$ cat config.mk
export PLATFORM = ihp-sg13g2
export DESIGN_NAME = mem_responder
export DESIGN_NICKNAME = d
export VERILOG_FILES = /design/src/rtl/mem_responder.sv
export SDC_FILE = /design/constraint.sdc
export NUM_CORES = 1
export LEC_CHECK = 0
export BUFFER_PORTS_ARGS = -buffer_cell sg13g2_buf_2
export CORE_ASPECT_RATIO = 1.75
export CORE_MARGIN = 20
export CORE_UTILIZATION = 40
export CTS_CLUSTER_SIZE = 8
export DETAILED_ROUTE_END_ITERATION = 10
export PLACE_DENSITY_LB_ADDON = 0.3
export SLEW_MARGIN = 20
export SYNTH_ARGS = -nofsm -noshare
export SYNTH_HDL_FRONTEND = slang
export SYNTH_SLANG_ARGS = --single-unit
$ cat constraint.sdc
create_clock -name clk -period 1.5 [get_ports clk]
set_input_delay 0.3 -clock clk [delete_from_list [all_inputs] [get_ports clk]]
set_output_delay 0.3 -clock clk [all_outputs]
set_load 0.02 [all_outputs]
$ cat src/rtl/mem_responder.sv
// rtl/mem_responder.sv - wait-stated single-port memory responding to CPU rd/wr request levels
//
// Ports:
//   clk      - clock, all state changes on the rising edge
//   rst      - synchronous active-high reset (memory contents are preserved)
//   addr     - word address, sampled when a request is accepted
//   rd, wr   - request levels; exactly one high in IDLE starts an access
//   data_in  - write data, sampled when a write is accepted
//   data_out - read data register, updated only by completed reads
//   ready    - one-cycle pulse when an access completes
//   busy     - high while an accepted access is in WAIT or DONE
//   err      - one-cycle pulse when rd and wr are both high in IDLE
module mem_responder #(
    parameter int AWIDTH      = 5,
    parameter int DWIDTH      = 8,
    parameter int WAIT_CYCLES = 1
) (
    input  logic              clk,
    input  logic              rst,
    input  logic [AWIDTH-1:0] addr,
    input  logic              rd,
    input  logic              wr,
    input  logic [DWIDTH-1:0] data_in,
    output logic [DWIDTH-1:0] data_out,
    output logic              ready,
    output logic              busy,
    output logic              err
);

    typedef enum logic [1:0] {
        S_IDLE = 2'd0,
        S_WAIT = 2'd1,
        S_DONE = 2'd2,
        S_HOLD = 2'd3
    } state_t;

    localparam logic [3:0] WAIT_LOAD = 4'(WAIT_CYCLES);

    // Left uninitialised on purpose; contents survive reset.
    logic [DWIDTH-1:0] mem [2**AWIDTH];

    state_t            state;
    logic [3:0]        wait_cnt;
    logic [AWIDTH-1:0] addr_q;
    logic [DWIDTH-1:0] wdata_q;
    logic              is_wr_q;

    always_ff @(posedge clk) begin
        if (rst) begin
            state    <= S_IDLE;
            data_out <= '0;
            ready    <= 1'b0;
            busy     <= 1'b0;
            err      <= 1'b0;
            wait_cnt <= '0;
            addr_q   <= '0;
            wdata_q  <= '0;
            is_wr_q  <= 1'b0;
        end else begin
            ready <= 1'b0;
            err   <= 1'b0;
            case (state)
                S_IDLE: begin
                    if (rd && wr) begin
                        // Illegal request: flag it and wait for both levels to drop.
                        err   <= 1'b1;
                        state <= S_HOLD;
                    end else if (rd || wr) begin
                        addr_q   <= addr;
                        is_wr_q  <= wr;
                        wdata_q  <= data_in;
                        wait_cnt <= WAIT_LOAD;
                        busy     <= 1'b1;
                        state    <= (WAIT_LOAD == 4'd0) ? S_DONE : S_WAIT;
                    end
                end
                S_WAIT: begin
                    // Reaching DONE when the count hits zero lands on edge k+WAIT_CYCLES.
                    wait_cnt <= wait_cnt - 4'd1;
                    if (wait_cnt == 4'd1) begin
                        state <= S_DONE;
                    end
                end
                S_DONE: begin
                    if (!is_wr_q) begin
                        data_out <= mem[addr_q];
                    end
                    ready <= 1'b1;
                    busy  <= 1'b0;
                    state <= S_HOLD;
                end
                S_HOLD: begin
                    // A request level held past completion must not start a second access.
                    if (!rd && !wr) begin
                        state <= S_IDLE;
                    end
                end
                default: state <= S_IDLE;
            endcase
        end
    end

    // Write commits on the edge leaving DONE; a reset on that edge suppresses it.
    always_ff @(posedge clk) begin
        if (!rst && state == S_DONE && is_wr_q) begin
            mem[addr_q] <= wdata_q;
        end
    end

endmodule

# Yosys cells after proc, flatten, opt, wreduce, memory -nomap -nowiden
# Memory sizes are Yosys's and may differ from the RTL's. A register that Yosys moved wholly into a read port is not among the register bits.
# Cells that the tools add are included.
[op_classes]
bitwise_logic = 3
eq_ne = 9
n_reduce_logical = 17
muxes = 15
add_sub_neg = 1
[op_table]
columns = ["operator", "count"]
rows = [
  ["AND reduction 3 bit", 4],
  ["2-to-1 mux 2 bit", 4],
  ["2-to-1 mux 4 bit", 2],
  ["inequality test 2 bit, second input constant", 4],
  ["case mux 2 bit (4 select lines)", 1],
  ["case mux 4 bit (2 select lines)", 1],
  ["2-to-1 mux 1 bit", 6],
  ["== test 2 bit, second input constant", 2],
  ["== test 4 x 1 -> 1 bit, second input constant", 1],
  ["logical AND 1 bit", 4],
  ["nonzero test 2 bit", 2],
  ["subtractor 4 x 1 -> 4 bit, second input constant", 1],
  ["zero test 1 bit", 3],
  ["inequality test 3 bit, second input constant", 1],
  ["inverter 1 bit", 3],
  ["== test 2 x 1 -> 1 bit, second input constant", 1],
  ["zero test 2 bit", 1],
  ["case mux 1 bit (2 select lines)", 1],
  ["AND reduction 2 bit", 1],
  ["OR reduction 2 bit", 1],
  ["logical OR 1 bit", 1],
]
[totals]
ramBits = 256
output_inout_bits = 11
ff_bits = 23
n_memories = 1
[memory_table]
columns = ["memory", "words", "word_bits", "rd", "rd_clocked_by_memory_dff", "write_ports", "line", "text"]
rows = [
  ["mem", 32, 8, 1, 1, 1, "40", "logic [DWIDTH-1:0] mem [2**AWIDTH];"],
]

# Depth between registers and ports, before layout
# Gate-level depths: netlist (run 1).
[depth]
depth_word = 5
mapped_depth = 8

# Worst setup path before layout (run 1)
# Ideal clock, no wire load.
[synth_timing]
path_type = "in2reg"
startpoint = "input rst"
endpoint = "memory mem[30][2]"
path_slack_ns = 0.260
required_ns = 1.382
stages = 7
t_arrival_ns = 1.122
path_cell_list = "buf_1 -> nor4_2 -> and2_1 -> buf_4 -> nand4_1 -> buf_4 -> mux2_1"
[synth_via]
elab_chain_cells = 5
[synth_lines]
columns = ["element", "line", "text"]
rows = [
  ["from (decl)", "19", "input logic rst,"],
  ["zero test 1 bit", "105", "if (!rst && state == S_DONE && is_wr_q) begin"],
  ["logical AND 1 bit (2 in series)", "105", ""],
  ["2-to-1 mux 1 bit", "105", ""],
  ["2-to-1 mux 1 bit (implied by the code)", "106", "mem[addr_q] <= wdata_q;"],
  ["to (decl)", "40", ""],
]
# No other way between the ends.

==> impl_results.md, run 1 <==
* Worst path cell trace: buf_4 > buf_2 > mux4_1 > a221oi_1 > a221oi_1
* RSZ-0062 raised after global routing: no
* Worst Max-Slew Pin Slew at 0.367 ns
* Largest family of logic cells by synthesized area: multiplexers
* CTS Sinks at 287
* Via density at 6.18
* Area contributors post-synth: dfrbpq_1, mux2_1, mux4_1
* # rows at 86
* Drt drc at 0
* First-pass GRT wire length at 72.0 mm
* Final Hold Viols at 0
* Top post-synthesis cells by count: mux2_1, dfrbpq_1, nand2_1
* # IOs at 28
* Total core area at 60900 sq um
* Hold EP: wdata_q[5]
* Largest net degree at the start of global routing at 9
* F_max at 704 MHz
* Cell mode on critical path: a221oi_1
* Netlist area before placement at 24600 sq um
* Nets at 1441
* Iteration-0 DRC Markers at 429
* Yosys top cell area share at 57.1%
* CTS tree: built
* Max clock buf depth at 3
* Hold Crit Class: in -> reg
* Worst hold stages at 3
* Overall die height at 368 um
* Leak at 2140 nW
* Worst r2r src: addr_q[1]
* Clock Latency Late Sink at 0.27 ns
* Final WS setup at 0.0797 ns
* Cell variety after synth at 34
* Starting density of the core at 40.5%
* Top FF cell, synth: dfrbpq_1
* Sequential area share after synthesis at 57.1%
* Share of cells above drive strength 1 at 11.4%
* Hold path start: data_in[5]
* H-tree lvl count at 3
* PortBufs at 27
* Slew headroom at 85.4%
* Die area at 83800 sq um
* R2R setup slack at 0.08 ns
* Max Slew Vio Count at 0
* Layout Utilization at 48.8%
* Maxcap violations at 0
* Final Routed Wirelength at 48.6 mm
* Area delta synth->final at 20.5%
* Detailed Place HPWL at 37.1 mm
* Placer Congestion at 0.477
* XOR/XNOR Fraction of Synth Area at 0.118%
* Fin Clk Skew at 0.00802 ns
* Fillers at 3308
* #FFs+latches synth at 287
* TritonRoute pass-1 iters at 4
* Tmin final at 1.42 ns
* Antenna cells at 0
* Pwr dens at 628 nW/um^2
* CP endpoint kind: flop
* FF-to-FF End: data_out[4]
* Vias post-DR at 8822
* Mux contribution to synthesized area at 28.8%
* Total Routing Usage GR at 7.71%
* Critical Path AT at 1.55 ns
* Cts bufs inserted at 45
* Worst-path clk slew at 0.03 ns
* Gate Count Post-Synth at 1021
* GRT overflow at 0
* Avg WL per Cell at 34.1 um
* # setup viols final at 0
* Syn avg cell area at 24.1 sq um
* Compound-gate portion of the synthesized area at 1.88%
* Max-fanout violation count at 0
* Slowest CP cell: mux4_1
* Vias in the first global route at 9278
* Root Driver: buf_16
* Worst-case reg-to-reg path depth at 5
* Area of the multi-input gates at 9470 sq um
* Post-place setup slack at -0.0932 ns
* CP startpoint kind: flop
* CP required at 1.63 ns
* Top-count cell post-synth: mux2_1
* Crit-path max cell delay at 0.32 ns
* Initial antenna violation count at 0
* Synth area leader: dfrbpq_1
* Status: finished clean
* Yosys Warn Count at 1
* Antenna Nets Post-Route at 0
* Crit-path max FO at 8
* Critical path type: reg -> reg
* Max VDD drop at 14800 uV
* Chip Width at 228 um
* Post-route clock period utilization at 94.7%
* Well Taps at 0
* Simple-gate area share of the yosys netlist at 7.58%
* Storage cell area at 14100 sq um
[metrics by stage]
step	instances	setup TNS [ns]	hold WS [ns]	total power, mW	area [sq um]
detailed placement	1377	-0.182	0.288	11.6	27400
global placement	1377	-0.123	0.281	11.6	27400
CTS	1427	0	0.156	18.7	29700
finish	1427	0	0.215	18.6	29700
global route	1427	0	0.168	19.1	29700
floorplan	1307	0	0.286	11.3	26700
[layer usage]
layer	routed length (um)	part of all wire [%]	global-route usage, %	vias up
Metal5	14	0.029	0	-
Metal4	1710	3.5	0.222	2
Metal3	18300	38	10.2	185
Metal2	28600	59	21.6	4177
Metal1	-	-	-	4458
[placed cells by master, fill, tap and decap left out, types with 3 or more instances in the layout]
cell type | synthesis | layout
or2_1 | 3 | 3
nand3_1 | 49 | 49
and2_1 | 14 | 13
nor2b_2 | 1 | 3
inv_1 | 14 | 15
a22oi_1 | 11 | 11
nor4_1 | 7 | 6
buf_1 | 53 | 85
buf_4 | 14 | 14
buf_2 | 45 | 73
buf_16 | 0 | 49
nor2b_1 | 9 | 7
a21oi_1 | 18 | 18
o21ai_1 | 4 | 4
a221oi_1 | 10 | 10
buf_8 | 2 | 12
dfrbpq_1 | 287 | 285
tiehi | 1 | 287
nor3_1 | 7 | 7
nor2_1 | 27 | 27
nand3b_1 | 3 | 3
mux2_1 | 311 | 311
nand2_1 | 60 | 60
mux4_1 | 38 | 38
nand4_1 | 19 | 19
[cells by family (layout without fill, tap and decap cells)]
family | count (synthesis) | after routing
buffers and inverters | 128 | 248
AND/OR/NAND/NOR | 211 | 211
multiplexers | 349 | 349
flip-flops | 287 | 287
XOR/XNOR | 2 | 2
AO/OA/AOI/OAI | 43 | 43
other | 1 | 287
[worst max path at each step]
| stage | start | endpoint |
|---|---|---|
| after floorplan | rst | mem[30][2] |
| after global placement | addr_q[1] | data_out[4] |
| after detailed placement | addr_q[1] | data_out[4] |
| after CTS | addr_q[1] | data_out[2] |
| after global routing | addr_q[1] | data_out[0] |
| final | addr_q[1] | data_out[4] |
[sequential cells by signal, indices dropped and copies added (netlist names)]
| register | flops |
|---|---|
| addr_q | 5 |
| busy | 1 |
| data_out | 8 |
| err | 1 |
| is_wr_q | 1 |
| mem | 256 |
| ready | 1 |
| state | 2 |
| wait_cnt | 4 |
| wdata_q | 8 |
[timing repair]
action / 4_1_cts / 5_1_grt
hold buffers: 0 / 0
gates resized for setup: 3 / 8
cloned: 0 / 0
setup buffers: 0 / 0
pin swaps: 1 / 2
endpoints found under the setup margin: 5 / 102
[report_power, final]
part / switching [mW] / internal [mW] / total (mW)
clock network: 2.34 / 4.75 / 7.10
logic: 0.537 / 0.435 / 0.972
registers: 0.0828 / 10.5 / 10.6
[critical path: cells and delay by family (launching register included)]
kind / cells / cell delay, ns
AOI/OAI and AO/OA: 2 / 0.39
DFF: 1 / 0.21
muxes: 1 / 0.32
buffers and inverters: 2 / 0.35
[final cells by class]
type | instances | share of cell area (%)
clock buffer | 49 | 7.49
multi-input combinational | 605 | 31.9
tie | 287 | 7.02
inverter | 14 | 0.257
timing repair buffer | 184 | 5.95
sequential | 287 | 47.4
clock inverter | 1 | 0.0183
Note: power is estimated with default switching activity, not from simulation.
==> inputs of run 2 (changes only) <==
==> constraint.sdc (replaced) <==
create_clock -name clk -period 1.5 [get_ports clk]
set_input_delay 0.15 -clock clk [delete_from_list [all_inputs] [get_ports clk]]
set_output_delay 0.15 -clock clk [all_outputs]
set_load 0.02 [all_outputs]
==> run 2 against run 1 <==
Effect of this change:
- the run now ends with setup timing unresolved
- non-clock buffer count rose by 6
- via count is 0.69% higher
- hold slack got worse by 0.16 ns
- critical path depth rose by 1
- design area increased by 0.78%
- clock power barely moved
- sequential power is essentially flat
- largest power group unchanged
==> impl_results.md, run 2 (synthesized netlist as in run 1, its figures left out) <==
* Tmin final at 1.55 ns
* Die area at 83800 sq um
* Antenna cells at 0
* Most common cell after layout, fill and taps aside: mux2_1
* Worst path cell trace: buf_8 > mux4_1 > nand2_2 > nand4_1 > a221oi_1 > a221oi_1
* Post-route clock period utilization at 103%
* Iteration-0 DRC Markers at 524
* Crit-path max cell delay at 0.38 ns
* CTS tree: built
* Total core area at 60900 sq um
* Max VDD drop at 12300 uV
* Vias in the first global route at 9225
* Antenna Nets Post-Route at 0
* Total Routing Usage GR at 7.85%
* Critical Path AT at 1.66 ns
* Failing checks: setup timing
* Post-place setup slack at -0.366 ns
* GRT overflow at 0
* Crit-path leading delay family: compound AO/OA/AOI/OAI gates
* Slowest CP cell: a221oi_1
* Avg WL per Cell at 34.5 um
* PortBufs at 27
* Max Slew Vio Count at 0
* H-tree lvl count at 3
* Most frequent cells in the layout: mux2_1, tiehi, dfrbpq_1, buf_1, buf_2
* Biggest register: mem
* Starting density of the core at 40.5%
* Largest register FFs at 256
* Clock Latency Late Sink at 0.27 ns
* Fillers at 3293
* # setup viols final at 1
* Pwr dens at 624 nW/um^2
* Slew headroom at 79.1%
* Chip Width at 228 um
* Max clock buf depth at 3
* Maxcap violations at 0
* Status: complete, but fails checks
* Crit path buf inv count at 1
* Hold_buf cts at 0
* Hold Crit Class: in -> reg
* Share of cells above drive strength 1 at 12.1%
* Critical path type: reg -> reg
* CP endpoint kind: flop
* Max-fanout violation count at 0
* CTS Sinks at 287
* Initial antenna violation count at 0
* Final WS setup at -0.0459 ns
* # rows at 86
* Worst-path clk slew at 0.03 ns
* Crit-path max FO at 4
* Fin Clk Skew at 0.00788 ns
* First-pass GRT wire length at 72.7 mm
* Final Hold Viols at 0
* Nets at 1447
* Overall die height at 368 um
* Area delta synth->final at 21.4%
* Drt drc at 0
* Cell mode on critical path: a221oi_1
* Largest regs: mem: 256 flops, data_out: 8 flops, wdata_q: 8 flops
* CP required at 1.61 ns
* CP startpoint kind: flop
* Final Routed Wirelength at 49.4 mm
* RSZ-0062 raised after global routing: yes
* Detailed Place HPWL at 37.6 mm
* Well Taps at 0
* Worst Max-Slew Pin Slew at 0.523 ns
* TritonRoute pass-1 iters at 4
* Placed cells at 1371
* Post-route insts no fill at 1433
* F_max at 647 MHz
* Vias post-DR at 8883
* Largest net degree at the start of global routing at 9
* Leak at 2130 nW
* Placer Congestion at 0.463
* Root Driver: buf_16
* Cts bufs inserted at 45
* # IOs at 28
* Via density at 6.20
==> run 2: changes by cell type in the layout (fill, tap and decap cells not counted), sizes merged <==
cell / before / now
buf: 233 / 239
==> run 2: final cells by class <==
class                   instances  area (sq um)  share of cell area, %
clock buffers                  49          2220                   7.43
repair buffers                190          1980                   6.63
flip-flops and latches        287         14100                   47.0
clock inverters                 1          5.44                 0.0182
multi-input cells             605          9480                   31.7
tie cells                     287          2080                   6.96
inverters                      14          76.2                  0.255
==> run 2: path summary, 6_finish.rpt <==
path	startpoint	end	slack [ns]	cells after the start
worst max-delay path	addr_q[1]	data_out[4]	-0.05	6
worst min-delay path	data_in[0]	wdata_q[0]	0.06	3
worst max register to register	addr_q[1]	data_out[4]	-0.05	6
worst min register to register	busy	busy	0.29	2
==> run 2: power breakdown <==
part / switching (mW) / internal (mW)
clock network: 2.32 / 4.75
registers: 0.0804 / 10.5
logic: 0.559 / 0.470
==> run 2: per-layer routing <==
| layer | GRT usage (%) | routed length [um] |
|---|---|---|
| Metal2 | 22.2 | 29300 |
| Metal4 | 0.325 | 1930 |
| Metal5 | 0 | 0 |
| Metal3 | 10.2 | 18200 |
==> run 2: tightest hold or removal path, stage by stage <==
cell and delay [ns]:
buf_2 0.06, nand2_1 0.03, a21oi_1 0.05
==> run 2: what timing repair did <==
| action | 4_1_cts | 5_1_grt |
|---|---|---|
| setup buffers | 9 | 4 |
| pin swaps | 5 | 12 |
| gates resized for setup | 23 | 18 |
| setup endpoints to repair | 3 | 54 |
==> run 2: per-stage QoR <==
stage	power [mW]	instance area [sq um]	TNS (ns)	hold slack, ns	util [%]
2_1_floorplan	11.3	26700	0	0.235	-
3_3_place_gp	11.6	27300	-0.488	0.277	44.9
3_5_place_dp	11.6	27300	-0.521	0.277	44.9
4_1_cts	18.7	29800	-0.135	0.0269	49.0
5_1_grt	19.1	29900	-0.239	0.0147	49.2
6_report	18.7	29900	-0.0459	0.0560	49.2
==> inputs of run 3 (changes only) <==
Settings changed: CORE_ASPECT_RATIO 1.75 to not set.
==> run 3 against run 2 <==
Effect of this change:
- the flow now finishes without violations
- clock skew rose by 0.0026 ns
- critical path depth up 1
- sequential power barely moved
- die area is 0.93% lower
- hold slack got worse by 0.018 ns
- core utilization grew 0.38 points
- critical endpoint is now data_out[6]
- largest cell class unchanged
- largest power group unchanged
- highest routed layer unchanged
==> impl_results.md, run 3 (synthesized netlist as in run 1, its figures left out) <==
* Die area at 83100 sq um
* Final WS setup at 0.0925 ns
* CTS Sinks at 287
* Total Routing Usage GR at 7.23%
* Status: finished clean
* Total core area at 59900 sq um
* Crit-path max FO at 7
* Max clock buf depth at 3
* Largest regs: mem: 256 flops, data_out: 8 flops, wdata_q: 8 flops
* Worst Max-Slew Pin Slew at 0.314 ns
* PortBufs at 27
* H-tree lvl count at 3
* Placer Congestion at 0.485
* Post-place setup slack at -0.0657 ns
* Max Slew Vio Count at 0
* Tmin final at 1.41 ns
* F_max at 710 MHz
* First-pass GRT wire length at 69.3 mm
* WL Metal4 at 666 um
* Detailed Place HPWL at 35.0 mm
* # setup viols final at 0
* Hold path start: wr
* Metal3 WL at 21.4 mm
* Hold Crit Class: in -> reg
* Clock Latency Late Sink at 0.31 ns
* Wire length on Metal2 at 24.2 mm
* Max-fanout violation count at 0
* Iteration-0 DRC Markers at 385
* Largest register FFs at 256
* Post-route clock period utilization at 93.8%
* # rows at 64
* Cts bufs inserted at 45
* Final Hold Viols at 0
* Leak at 2090 nW
* GRT overflow at 0
* Final Routed Wirelength at 46.3 mm
* Post-CTS Setup Inserts at 0
* CP required at 1.68 ns
* RSZ-0062 raised after global routing: no
* Most frequent cells in the layout: mux2_1, tiehi, dfrbpq_1, buf_2, buf_1
* Overall die height at 288 um
* Critical Path AT at 1.59 ns
* Total power at 18.2 mW
* Crit-path max cell delay at 0.30 ns
* Worst-path clk slew at 0.03 ns
* CP startpoint kind: flop
* Slew headroom at 87.5%
* Worst path cell trace: buf_2 > buf_1 > mux4_1 > nand3_1 > nand4_1 > nor4_1 > nor3_1
* Most common cell after layout, fill and taps aside: mux2_1
* Avg WL per Cell at 32.2 um
* Metal4 Resource Use GR at 0.0154%
* Worst r2r src: addr_q[1]
* Antenna cells at 0
* CTS tree: built
* Drt drc at 0
* Pwr dens at 612 nW/um^2
* Nets at 1449
* Initial antenna violation count at 0
* Post-route cell area at 29700 sq um
* Max VDD drop at 10000 uV
* # IOs at 28
* Area delta synth->final at 20.5%
* Biggest register: mem
* Root Driver: buf_8
* Fin Clk Skew at 0.0105 ns
* GR Util Metal2 at 17.2%
* Well Taps at 0
* Chip Width at 288 um
* Vias in the first global route at 9367
* Starting density of the core at 41.1%
* Maxcap violations at 0
* GR Metal3 Demand/Resource at 12.2%
* Layer with the highest usage: Metal2
* Share of cells above drive strength 1 at 12.1%
* Vias post-DR at 8492
* Slowest CP cell: mux4_1
* TritonRoute pass-1 iters at 5
* Critical path type: reg -> reg
* Critical path startpoint: addr_q[1]
* Post-DP Area at 27400 sq um
* Largest net degree at the start of global routing at 9
* Via density at 5.92
* R2R setup slack at 0.09 ns
* CP endpoint kind: flop
* Layout Utilization at 49.5%
* Antenna Nets Post-Route at 0
[run 3: power breakdown]
group	total (mW)	switching, mW	internal, mW
Combinational	1.01	0.549	0.457
Clock	6.59	2.28	4.30
Sequential	10.6	0.0835	10.5
Total	18.2	2.91	15.3
[run 3: worst paths after layout]
path | to | cells past startpoint
setup / recovery | data_out[6] | 7
hold reg to reg | mem[26][4] | 1
hold / removal | err | 3
setup reg to reg | data_out[6] | 7
[run 3: worst max-delay path: cells and delay by family, from the launching register on]
kind | cells | cell delay, ns
buffers and inverters | 2 | 0.32
flip-flops | 1 | 0.21
multiplexers | 1 | 0.30
AND/OR/NAND/NOR | 4 | 0.45
[run 3: through the flow]
stage	TNS, ns	cells	hold slack, ns
floorplan	0	1307	0.235
global placement	-0.0881	1374	0.300
detailed placement	-0.113	1374	0.309
CTS	0	1435	0.00376
global route	0	1435	0.00447
finish	0	1435	0.0383
[run 3: final cells by class]
type | instances | area, sq um
clock buffer | 49 | 2030
clock inverter | 1 | 5.44
fill | 3209 | 30200
inverter | 14 | 76.2
multi-input combinational | 605 | 9530
sequential | 287 | 14100
tie | 287 | 2080
timing repair buffer | 192 | 1910
[run 3: per-layer routing]
metal,vias up,part of all wire [%]
Metal5,-,0
Metal4,0,1.4
Metal1,4456,-
Metal3,98,46
Metal2,3938,52
[run 3: timing repair]
action	4_1_cts	5_1_grt
hold endpoints to repair	11	0
gates resized for setup	5	19
endpoints found under the setup margin	4	15
cloned	0	0
pin swaps	2	11
hold buffers	11	0
